==> src/rtl/instr_encoder.sv <==
// Instruction encoder: turns instruction descriptors into 32-bit MIPS words,
// queues them in a small FIFO and writes them sequentially into instruction
// memory through a request/acknowledge port.
//
// Handshake semantics (both sides):
//   - Input side: a descriptor transfers on a rising edge where
//     in_valid & in_ready. in_ready never looks at in_valid or at a pop
//     happening in the same cycle, so a full FIFO stays not-ready even
//     while the head is being written out.
//   - IM side: im_we/im_addr/im_wdata are held stable from the first cycle
//     of a write until the edge where im_ack is high; that edge retires the
//     word. im_ack outside a write is ignored.
module instr_encoder #(
  parameter int          DEPTH     = 4,
  parameter logic [31:0] BASE_ADDR = 32'h0000_3000,
  parameter int          MAX_WORDS = 1024
) (
  input  logic        clk,
  input  logic        reset,
  input  logic        in_valid,
  output logic        in_ready,
  input  logic [4:0]  in_kind,
  input  logic [4:0]  in_rs,
  input  logic [4:0]  in_rt,
  input  logic [4:0]  in_rd,
  input  logic [25:0] in_imm,
  input  logic        in_last,
  output logic        im_we,
  output logic [31:0] im_addr,
  output logic [31:0] im_wdata,
  input  logic        im_ack,
  output logic        done,
  output logic        err,
  output logic [10:0] count,
  output logic [1:0]  dbg_state
);

  localparam int          AW    = $clog2(DEPTH);
  localparam logic [10:0] MAX_W = 11'(MAX_WORDS);

  typedef enum logic [1:0] {
    S_IDLE  = 2'd0,
    S_WRITE = 2'd1,
    S_DONE  = 2'd2
  } state_t;

  state_t        r_state;
  state_t        w_state_nxt;

  // FIFO entry: {last, word}
  logic [32:0]   r_mem [DEPTH];
  logic [AW:0]   r_wptr;
  logic [AW:0]   r_rptr;
  logic          r_live;
  logic [10:0]   r_accepted;
  logic [10:0]   r_count;
  logic [31:0]   r_addr;
  logic          r_err;

  logic [31:0]   w_word;
  logic          w_illegal;
  logic          w_full;
  logic          w_empty;
  logic          w_empty_after_pop;
  logic          w_at_limit;
  logic          w_last_slot;
  logic          w_last;
  logic          w_push;
  logic          w_pop;
  logic [32:0]   w_head;
  logic [AW:0]   w_rptr_inc;

  // Combinational encoding of the presented descriptor
  always_comb begin
    w_word    = 32'h0000_0000;
    w_illegal = 1'b0;
    case (in_kind)
      5'd0:  w_word = {6'h00, in_rs, in_rt, in_rd, 5'h00, 6'h20}; // add
      5'd1:  w_word = {6'h00, in_rs, in_rt, in_rd, 5'h00, 6'h21}; // addu
      5'd2:  w_word = {6'h00, in_rs, in_rt, in_rd, 5'h00, 6'h22}; // sub
      5'd3:  w_word = {6'h00, in_rs, in_rt, in_rd, 5'h00, 6'h23}; // subu
      5'd4:  w_word = {6'h00, in_rs, in_rt, in_rd, 5'h00, 6'h24}; // and
      5'd5:  w_word = {6'h00, in_rs, in_rt, in_rd, 5'h00, 6'h25}; // or
      5'd6:  w_word = {6'h00, in_rs, in_rt, in_rd, 5'h00, 6'h2A}; // slt
      5'd7:  w_word = {6'h00, in_rs, in_rt, in_rd, 5'h00, 6'h2B}; // sltu
      5'd8:  w_word = {6'h00, in_rs, 15'h0000, 6'h08};            // jr
      5'd9:  w_word = {6'h08, in_rs, in_rt, in_imm[15:0]};        // addi
      5'd10: w_word = {6'h09, in_rs, in_rt, in_imm[15:0]};        // addiu
      5'd11: w_word = {6'h0C, in_rs, in_rt, in_imm[15:0]};        // andi
      5'd12: w_word = {6'h0D, in_rs, in_rt, in_imm[15:0]};        // ori
      5'd13: w_word = {6'h0F, 5'h00, in_rt, in_imm[15:0]};        // lui
      5'd14: w_word = {6'h23, in_rs, in_rt, in_imm[15:0]};        // lw
      5'd15: w_word = {6'h21, in_rs, in_rt, in_imm[15:0]};        // lh
      5'd16: w_word = {6'h20, in_rs, in_rt, in_imm[15:0]};        // lb
      5'd17: w_word = {6'h2B, in_rs, in_rt, in_imm[15:0]};        // sw
      5'd18: w_word = {6'h29, in_rs, in_rt, in_imm[15:0]};        // sh
      5'd19: w_word = {6'h28, in_rs, in_rt, in_imm[15:0]};        // sb
      5'd20: w_word = {6'h04, in_rs, in_rt, in_imm[15:0]};        // beq
      5'd21: w_word = {6'h05, in_rs, in_rt, in_imm[15:0]};        // bne
      5'd22: w_word = {6'h02, in_imm};                            // j
      5'd23: w_word = {6'h03, in_imm};                            // jal
      default: begin
        w_word    = 32'h0000_0000; // illegal kinds become a nop
        w_illegal = 1'b1;
      end
    endcase
  end

  assign w_rptr_inc        = r_rptr + {{AW{1'b0}}, 1'b1};
  assign w_full            = (r_wptr[AW] != r_rptr[AW]) &&
                             (r_wptr[AW-1:0] == r_rptr[AW-1:0]);
  assign w_empty           = (r_wptr == r_rptr);
  assign w_at_limit        = (r_accepted >= MAX_W);
  assign w_last_slot       = (r_accepted == (MAX_W - 11'd1));
  // The final descriptor the program may hold is treated as last
  assign w_last            = in_last | w_last_slot;
  assign in_ready          = r_live & ~w_full & (r_state != S_DONE) & ~w_at_limit;
  assign w_push            = in_valid & in_ready;
  assign w_pop             = (r_state == S_WRITE) & im_ack;
  assign w_head            = r_mem[r_rptr[AW-1:0]];
  assign w_empty_after_pop = (w_rptr_inc == r_wptr) & ~w_push;

  // FIFO storage; contents need no reset since the pointers qualify them
  always_ff @(posedge clk) begin
    if (w_push) r_mem[r_wptr[AW-1:0]] <= {w_last, w_word};
  end

  // State register
  always_ff @(posedge clk or negedge reset) begin
    if (!reset) r_state <= S_IDLE;
    else        r_state <= w_state_nxt;
  end

  // Next-state logic for the IM write sequencer
  always_comb begin
    w_state_nxt = r_state;
    case (r_state)
      S_IDLE:  if (!w_empty) w_state_nxt = S_WRITE;
      S_WRITE: begin
        if (im_ack) begin
          if (w_head[32])             w_state_nxt = S_DONE;
          else if (w_empty_after_pop) w_state_nxt = S_IDLE;
        end
      end
      S_DONE:  w_state_nxt = S_DONE;
      default: w_state_nxt = S_IDLE;
    endcase
  end

  // Pointers, counters, write address and sticky error
  always_ff @(posedge clk or negedge reset) begin
    if (!reset) begin
      r_live     <= 1'b0;
      r_wptr     <= '0;
      r_rptr     <= '0;
      r_accepted <= '0;
      r_count    <= '0;
      r_addr     <= BASE_ADDR;
      r_err      <= 1'b0;
    end else begin
      r_live <= 1'b1;
      if (w_push) begin
        r_wptr     <= r_wptr + {{AW{1'b0}}, 1'b1};
        r_accepted <= r_accepted + 11'd1;
      end
      if (w_pop) begin
        r_rptr <= w_rptr_inc;
        r_addr <= r_addr + 32'd4;
        if (r_count < MAX_W) r_count <= r_count + 11'd1;
      end
      if ((w_push && w_illegal) || (r_live && in_valid && w_at_limit))
        r_err <= 1'b1;
    end
  end

  assign im_we     = (r_state == S_WRITE);
  assign im_wdata  = im_we ? w_head[31:0] : 32'h0000_0000;
  assign im_addr   = r_addr;
  assign done      = (r_state == S_DONE);
  assign err       = r_err;
  assign count     = r_count;
  assign dbg_state = r_state;

endmodule

==> config.mk <==
export PLATFORM = ihp-sg13g2
export DESIGN_NAME = instr_encoder
export DESIGN_NICKNAME = d
export VERILOG_FILES = /design/src/rtl/instr_encoder.sv
export SDC_FILE = /design/constraint.sdc
export NUM_CORES = 1
export LEC_CHECK = 0
export BUFFER_PORTS_ARGS = -buffer_cell sg13g2_buf_4
export CORE_MARGIN = 20
export CORE_UTILIZATION = 40
export DETAILED_ROUTE_END_ITERATION = 10
export PLACE_DENSITY = 0.66
export SLEW_MARGIN = 20
export SYNTH_ARGS = -nofsm -noshare
export SYNTH_HDL_FRONTEND = slang
export SYNTH_SLANG_ARGS = --single-unit
export TNS_END_PERCENT = 30
==> constraint.sdc <==
create_clock -name clk -period 1.5 [get_ports clk]
set_input_delay 0.225 -clock clk [delete_from_list [all_inputs] [get_ports clk]]
set_output_delay 0.225 -clock clk [all_outputs]
set_load 0.05 [all_outputs]
==> impl_results.md, run 1 <==
- Vias in the first global route: 6631
- Comb pwr share: 2.4%
- Status: complete, but fails checks
- Avg Inst Size Synth: 23.7 sq um
- Ratio of cells with drive above 1 in the final layout: 22.6%
- Main combinational cell family by area after synthesis: multiplexers
- CTS tree: built
- Fmax: 692 MHz
- NumNets Final: 1100
- R2r endpoint: r_mem[3][4]
- Slew Viols, Final: 0
- Compound-Gate Fraction of Synth Area: 2.71%
- Leak pwr: 1380 nW
- Switch share: 14.4%
- Final core area utilization: 52.3%
- Fill count: 2209
- CP endpoint: im_wdata[19]
- Drc violations: 0
- GP Congestion: 0.510
- Initial core utilization: 41.0%
- Worst path most repeated cell: buf_8
- Area of the multi-input gates: 6750 sq um
- RSZ-0062 raised after global routing: yes
- Distinct cell type count after synthesis: 36
- CP peak stage delay: 0.24 ns
- Fin. Hold Viols: 0
- Total grt overflow: 0
- Root buffer cell: buf_8
- TritonCTS Buffers: 49
- Yosys warning count: 1
- Internal Power: 10.1 mW
- Failing checks: fanout limit
- Clock Latency Late Sink: 0.38 ns
- Die Y: 245 um
- Clk network pwr share: 39.9%
- Largest net degree at the start of global routing: 17
- P per Cell Area: 551 nW/um^2
- Io pins: 132
- Worst Setup Start Kind: flip-flop
- DR WL/cell: 28.8 um
- XOR/XNOR Fraction of Synth Area: 5.26%
- DRT Pass-1 Iters: 4
- Clock transition at path regs: 0.03 ns
- Worst-Margin Slew: 0.302 ns
- Period utilization: 96.3%
- Post-synthesis simple-gate area fraction: 11.0%
- Initial DRC Count: 190
- CTS sink cnt: 190
- P&R area growth vs syn: 27.4%
- Global-route wire length before repair: 47100 um
- Worst VDD drop: 14500 uV
- DIE AREA: 60100 sq um
- Hold crit path type: in -> reg
- Tap cells: 0
- Final setup fails: 0
- Flop pwr share: 57.7%
- Row Count: 53
- Startpoint of the worst register-to-register path: r_rptr[0]
- Die width: 245 um
- Post-Route WL: 30300 um
- Setup tns final: 0 ns
- Diode count: 0
- Sequential cell area: 9310 sq um
- Mapped Cells: 711
- Critical Path AT: 1.22 ns
- Final Skew: 0.0219 ns
- Slowest stage cell, crit path: mux4_1
- Post-DP HPWL: 23300 um
- Mapped Area: 16800 sq um
- CORE AREA: 41100 sq um
- Total number of H-tree levels: 5
- Proportion of synthesized area in mux cells: 21.1%
- Worst Setup SP: r_rptr[0]
- Seq/Total Area, Yosys: 55.2%
- Synthesized flop and latch total: 190
- Total power: 11.8 mW
- CP cell instances: buf_8 -> buf_16 -> mux4_1 -> and2_1 -> buf_8
- Port Buffers: 128
- R2R Setup Slk: 0.08 ns
- Routed vias/inst: 5.65
- Longest Clk Path Bufs: 3
- Setup crit end kind: output port
- CP Class: reg -> out
- Reg2Reg Depth: 7
- Rel. slew slack: 88.0%
- Max-fanout violation count: 1
- Initial antenna violation count: 0
- Crit path max fanout: 8
- Sw power: 1.71 mW
- Fin crit period: 1.44 ns
- GR Util All Layers: 6.76%
- WP data required: 1.27 ns
- Final ANT Viol Nets: 0
- Number of max-cap violations: 0
- Total number of vias: 5934
## worst min-delay path by stage
| stage | endpoint | from | cells past startpoint | slack, ns |
|---|---|---|---|---|
| 2_1_floorplan | r_accepted[3] | r_accepted[3] | 1 | 0.26 |
| 3_3_place_gp | r_accepted[3] | r_accepted[3] | 1 | 0.27 |
| 3_5_place_dp | r_accepted[3] | r_accepted[3] | 1 | 0.27 |
| 4_1_cts | im_addr[25] | reset | 1 | 0.03 |
| 5_1_grt | im_addr[4] | im_ack | 3 | 0.03 |
| 6_report | im_addr[3] | im_ack | 3 | 0.07 |
## cell usage after synthesis (all sizes together)
master	number	share of area [%]
a21o	22	1.7
and2	54	2.9
dfrbpq	190	55
a22oi	2	0.13
mux2	128	14
nand4	23	1.5
and3	14	1.1
xnor2	48	4.1
a221oi	2	0.17
nor2	9	0.39
nor3	7	0.38
or2	3	0.17
nor2b	11	0.59
mux4	32	7.2
nand3	17	0.92
nand2b	4	0.25
o21ai	11	0.59
nand2	16	0.69
and4	4	0.34
nand3b	7	0.53
inv	19	0.62
a21oi	3	0.16
tiehi	1	0.043
tielo	1	0.043
buf	56	4.0
nor4	14	1.3
xor2	13	1.1
## area by class of cell
type                            instances  share of cell area, %
Tie cell                              132                   4.46
Inverter                               19                  0.490
Clock inverter                          2                 0.0507
Sequential cell                       190                   43.4
Timing Repair Buffer                  213                   13.1
Clock buffer                           50                   7.04
Multi-Input combinational cell        444                   31.4
## cells by family (layout without fill, tap and decap cells)
| logic type | Yosys count | in the layout |
|---|---|---|
| flops | 190 | 190 |
| simple gates | 183 | 183 |
| mux | 160 | 160 |
| buf+inv | 75 | 284 |
| xor+xnor | 61 | 61 |
| compound gates | 40 | 40 |
| other cells | 2 | 132 |
## per-stage QoR
stage	setup slack (ns)	hold WS (ns)	std cells	cell area, sq um
2_1_floorplan	0.00489	0.256	841	17800
3_3_place_gp	0.109	0.270	994	19700
3_5_place_dp	0.0634	0.267	994	19700
4_1_cts	-0.000291	0.0331	1047	21400
5_1_grt	-0.00418	0.0319	1050	21500
6_report	0.0553	0.0743	1050	21500
## power groups by stage
stage | clock [mW] | sequential [mW] | combinational (mW)
after CTS | 4.78 | 6.82 | 0.278
final | 4.71 | 6.82 | 0.284
after floorplan | 0 | 6.89 | 0.137
after global routing | 5.01 | 6.82 | 0.316
after global placement | 0 | 6.88 | 0.276
after detailed placement | 0 | 6.88 | 0.277
## worst max-delay path, delay by kind of cell, from the launching register on
family	cells	cell delay, ns
buffers and inverters	3	0.29
muxes	1	0.24
DFF	1	0.22
and+or+nand+nor	1	0.10
## placed cells by master (no fill, tap or decap), types with 20 or more instances in the layout
cell type  instances
mux2_1           124
and2_1            54
a21o_1            22
buf_2             24
tiehi            129
inv_1             20
mux4_1            32
nand4_1           23
buf_8             42
xnor2_1           48
dfrbpq_1         187
buf_4            136
buf_1             41
## state kept, by name (all words and copies together) (netlist names)
| signal | flops |
|---|---|
| count | 11 |
| dbg_state | 2 |
| err | 1 |
| r_live | 1 |
| r_rptr | 3 |
| r_accepted | 11 |
| im_addr | 30 |
| r_wptr | 3 |
| r_mem | 128 |
## per-layer routing
metal	GRT usage (%)	wire (um)	vias to the layer above
Metal5	0	0	-
Metal4	0.0577	262	0
Metal3	11.0	13600	37
Metal2	16.6	16400	2641
Metal1	-	-	3256
## what timing repair did
action / CTS / global route
hold buffers: 0 / 2
setup buffers: 1 / 1
gates cloned: 0 / 0
endpoints found under the hold margin: 0 / 3
endpoints found under the setup margin: 30 / 14
resized for setup: 25 / 9
No activity file was read; power rests on OpenSTA's default activity.
==> run 2, diff against run 1 <==
- REMOVE_ABC_BUFFERS: not set -> 1
==> run 2 against run 1 <==
The run still ends with fanout limit unresolved. Combinational power barely moved. Non-clock buffer count rose by 19. Maximum frequency fell by 1.9%. Clock skew fell by 0.017 ns. Sequential share of layout area fell by 1.1 points. Sequential cell count did not move. Worst hold slack got worse by 0.0083 ns. Total power rose by 0.29%. Die area did not move. Utilization rose by 1.4 points. Wire length rose by 1.9%. Largest cell class unchanged.
==> impl_results.md, run 2 (synthesized netlist as in run 1, its figures left out) <==
- WP data required: 1.27 ns
- Total grt overflow: 0
- TritonCTS Buffers: 49
- Sw power: 1.75 mW
- Io pins: 132
- Routed vias/inst: 5.62
- Setup crit end kind: output port
- Switch share: 14.8%
- CTS tree: built
- CP Class: reg -> out
- R2r endpoint: r_mem[3][14]
- Fin crit period: 1.47 ns
- Total number of H-tree levels: 5
- GR Util All Layers: 6.83%
- R2R Setup Slk: 0.10 ns
- Failing checks: fanout limit
- Setup tns final: 0 ns
- NumNets Final: 1119
- DR WL/cell: 28.9 um
- Comb pwr share: 2.4%
- Port Buffers: 128
- Global-route wire length before repair: 47800 um
- GP Congestion: 0.556
- Final Skew: 0.00449 ns
- Ratio of cells with drive above 1 in the final layout: 23.4%
- Initial core utilization: 41.0%
- Final core area utilization: 53.7%
- Row Count: 53
- Most frequent cells in the layout: 187 x dfrbpq_1, 129 x tiehi, 124 x mux2_1
- Crit path max fanout: 8
- Final ANT Viol Nets: 0
- Diode count: 0
- Clk network pwr share: 40.1%
- Longest Clk Path Bufs: 3
- DRT Pass-1 Iters: 6
- CTS sink cnt: 190
- Rel. slew slack: 85.2%
- P&R area growth vs syn: 30.8%
- Flop pwr share: 57.6%
- Die width: 245 um
- Initial antenna violation count: 0
- Clock Latency Late Sink: 0.37 ns
- Period utilization: 98.2%
- Fmax: 679 MHz
- Tap cells: 0
- Die Y: 245 um
- Slew Viols, Final: 0
- Internal Power: 10.1 mW
- Leak pwr: 1370 nW
- Final setup fails: 0
- RSZ-0062 raised after global routing: yes
- Initial DRC Count: 188
- P per Cell Area: 538 nW/um^2
- CORE AREA: 41100 sq um
- Post-DP HPWL: 23300 um
- Hold crit path type: in -> async
- Clock transition at path regs: 0.03 ns
- DIE AREA: 60100 sq um
- Worst VDD drop: 13600 uV
- Commonest non-fill, non-tap cell in the layout: dfrbpq_1
- Worst-Margin Slew: 0.372 ns
- Number of max-cap violations: 0
- Reg2Reg Depth: 7
- Root buffer cell: buf_8
- Largest net degree at the start of global routing: 17
- Critical Path AT: 1.25 ns
- Drc violations: 0
- Fin. Hold Viols: 0
- Post-Route WL: 30800 um
- Vias in the first global route: 6777
- Max-fanout violation count: 1
- Total number of vias: 6003
- Post-Place Cells: 1001
- Worst Setup Start Kind: flip-flop
- Finished Layout Cells: 1068
- Max reg flops: 128
- Startpoint of the worst register-to-register path: r_rptr[0]
- Status: complete, but fails checks
-- run 2: timing repair --
item | CTS | global route
setup endpoints to repair | 32 | 135
setup buffers | 0 | 16
hold buffers | 0 | 0
pin swaps | 0 | 15
resized for setup | 30 | 58
-- run 2: worst max-delay path: stages (launching register included) --
cell and delay (ns):
dfrbpq_2 0.24, buf_16 0.11, buf_2 0.08, mux4_1 0.23, and2_2 0.11, buf_8 0.09
-- run 2: metrics by stage --
step	setup slack (ns)	cell area [sq um]	power, mW	hold WS, ns
global placement	0.0292	19800	7.16	0.273
CTS	-0.0463	21400	11.9	0.0505
floorplan	-2.76	17100	7.01	0.256
detailed placement	0.0430	19800	7.16	0.272
global route	-0.0462	22000	12.1	0.0487
finish	0.0276	22000	11.9	0.0660
-- run 2: power by group through the flow --
stage	logic (mW)	clock network, mW	registers, mW
6_report	0.282	4.75	6.82
5_1_grt	0.318	5.00	6.82
3_5_place_dp	0.279	0	6.88
4_1_cts	0.280	4.79	6.82
2_1_floorplan	0.121	0	6.89
3_3_place_gp	0.279	0	6.88
-- run 2: worst max path at each step --
| stage | from | endpoint | slack, ns | cells after the start |
|---|---|---|---|---|
| after global routing | r_rptr[0] | im_wdata[1] | -0.05 | 5 |
| after floorplan | r_rptr[0] | r_mem[3][0] | -2.76 | 4 |
| final | r_rptr[0] | im_wdata[27] | 0.03 | 5 |
| after global placement | r_wptr[0] | r_mem[3][20] | 0.03 | 6 |
| after detailed placement | dbg_state[0] | im_addr[31] | 0.04 | 6 |
| after CTS | r_rptr[1] | im_wdata[1] | -0.05 | 5 |
-- run 2: area by class of cell --
| class | count | area (sq um) |
|---|---|---|
| Tie cell | 132 | 958 |
| Clock inverter | 2 | 10.9 |
| Sequential cell | 190 | 9310 |
| Fill cell | 2116 | 19000 |
| Multi-Input combinational cell | 444 | 6770 |
| Timing Repair Buffer | 232 | 3370 |
| Clock buffer | 49 | 1500 |
| Inverter | 19 | 105 |
-- run 2: per-layer routing --
layer	vias up	wire length [um]	global-route usage (%)
Metal4	4	103	0
Metal5	-	15	0
Metal2	2674	15600	15.2
Metal1	3281	-	-
Metal3	44	15100	12.3
==> run 3, diff against run 2 <==
- CTS_BUF_LIST: not set -> sg13g2_buf_16
- CTS_CLUSTER_DIAMETER: not set -> 30
==> run 3 against run 2 <==
The flow still finishes with violations (fanout limit). Sequential cell count did not move. Sequential share of layout area fell by 0.47 points. Final cell count fell by 1.1%. Global-route usage barely moved. Wire length fell by 0.62%. Non-clock buffer count fell by 12. Die area did not move. Utilization rose by 0.58 points. Clock-buffer cell count did not move. Via count fell by 0.80%.
==> impl_results.md, run 3 (synthesized netlist as in run 1, its figures left out) <==
- Fin crit period: 1.44 ns
- Initial DRC Count: 186
- Metal2 Resource Use GR: 15.3%
- Clock Latency Late Sink: 0.29 ns
- Clk network pwr share: 47.9%
- Root buffer cell: buf_16
- Drc violations: 0
- Final setup fails: 0
- Crit path max fanout: 8
- Dpl ws: 0.0430 ns
- Slew Viols, Final: 0
- Fill count: 2113
- Period utilization: 96.0%
- Flop pwr share: 50.0%
- Total number of H-tree levels: 5
- Final ANT Viol Nets: 0
- Die width: 245 um
- Global-route wire length before repair: 47900 um
- Largest net degree at the start of global routing: 17
- Setup tns final: 0 ns
- Failing checks: fanout limit
- Routed vias/inst: 5.64
- Max-fanout violation count: 1
- Rel. slew slack: 85.2%
- Die Y: 245 um
- Worst Hold Slack: 0.149 ns
- Row Count: 53
- Worst Setup Start Kind: flip-flop
- Finished Cell Area: 22300 sq um
- Critical Path AT: 1.22 ns
- Total power: 13.7 mW
- RSZ-0062 raised after global routing: yes
- Vias in the first global route: 6778
- Post-DP Area: 19800 sq um
- GR Util All Layers: 6.86%
- NumNets Final: 1107
- CORE AREA: 41100 sq um
- Buf/Inv on CP: 3
- Initial antenna violation count: 0
- Diode count: 0
- WP data required: 1.27 ns
- Comb pwr share: 2.1%
- Post-DP HPWL: 23300 um
- Longest Clk Path Bufs: 3
- Worst VDD drop: 14300 uV
- Port Buffers: 128
- CP Class: reg -> out
- GP Congestion: 0.556
- Delay-heaviest family, CP: buffers and inverters
- Setup crit end kind: output port
- Fin. Hold Viols: 0
- Sw power: 1.99 mW
- Leak pwr: 1360 nW
- Fmax: 694 MHz
- Clock transition at path regs: 0.02 ns
- Ratio of cells with drive above 1 in the final layout: 22.5%
- Post-Route WL: 30600 um
- Worst-Margin Slew: 0.371 ns
- DR WL/cell: 29.0 um
- CP peak stage delay: 0.26 ns
- CTS Hold Bufs: 0
- Post-Place Cells: 1001
- Final Skew: 0.00432 ns
- TritonCTS Buffers: 49
- CTS sink cnt: 190
- Hold crit path type: in -> async
- Io pins: 132
- Number of max-cap violations: 0
- Total grt overflow: 0
- Final core area utilization: 54.2%
- P per Cell Area: 613 nW/um^2
- Max reg flops: 128
- Most frequent cells in the layout: 189 x dfrbpq_1, 133 x buf_4, 129 x tiehi
- Area of the multi-input gates: 6760 sq um
- Worst setup margin: 0.0594 ns
- Finished Layout Cells: 1056
- Switch share: 14.5%
- CP cell instances: buf_8 -> buf_1 -> mux4_1 -> and2_1 -> buf_4
- Tap cells: 0
- Commonest non-fill, non-tap cell in the layout: dfrbpq_1
- Sequential cell area: 9310 sq um
- Internal Power: 11.7 mW
- CTS tree: built
- Total number of vias: 5955
- Metal3 Usage GRT: 12.4%
- Status: complete, but fails checks
- Most used routing layer: Metal2
- DIE AREA: 60100 sq um
- Metal4 track demand over resource: 0%
- DRT Pass-1 Iters: 5
- P&R area growth vs syn: 32.2%
- Slowest stage cell, crit path: mux4_1
- Initial core utilization: 41.0%
-- run 3: changes by cell type in the layout (fill, tap and decap cells not counted), moves of 2 or more --
cell,previous run,this run
buf_4,116,133
buf_1,56,49
and2_1,48,52
buf_8,74,19
buf_16,20,49
buf_2,15,19
dfrbpq_2,3,1
dfrbpq_1,187,189
and2_2,6,2
-- run 3: final timing paths --
path	startpoint	end	slack, ns	cells after the start
min in group clk	im_ack	im_addr[3]	0.15	3
max in group asynchronous	reset	im_addr[25]	0.92	3
min reg2reg	im_addr[31]	im_addr[31]	0.28	1
max reg2reg	dbg_state[1]	r_mem[0][29]	0.10	8
max	r_rptr[0]	im_wdata[22]	0.06	5
min	reset	count[0]	0.15	1
-- run 3: repair_timing --
| action | CTS | global route |
|---|---|---|
| resized for setup | 25 | 18 |
| pin swaps | 0 | 2 |
| endpoints found under the setup margin | 27 | 120 |
| setup buffers | 0 | 4 |
-- run 3: cell type report --
cell class                      instances  area share [%]
Clock buffer                           49            9.98
Clock inverter                          2          0.0489
Inverter                               19           0.472
Multi-Input combinational cell        444            30.4
Sequential cell                       190            41.8
Tie cell                              132            4.30
Timing Repair Buffer                  220            13.0
-- run 3: layer usage --
layer	vias to the layer above	wire length [um]	share of wire (%)
Metal2	2647	15300	50
Metal3	44	15200	50
Metal1	3264	-	-
Metal4	0	147	0.48
Metal5	-	0	0
-- run 3: worst register-to-register path, stage by stage, from the launching register on --
cell      delay [ns]
dfrbpq_1        0.24
nand2b_2        0.06
nand4_1         0.10
buf_2           0.12
buf_1           0.13
nor4_2          0.19
buf_1           0.14
buf_2           0.13
mux2_1          0.18
-- run 3: power groups by stage --
stage                     Sequential, mW  Clock [mW]  Combinational, mW
after floorplan                     6.89           0              0.121
after global placement              6.88           0              0.279
after detailed placement            6.88           0              0.279
after CTS                           6.83        6.62              0.280
after global routing                6.83        6.83              0.318
final                               6.84        6.55              0.282
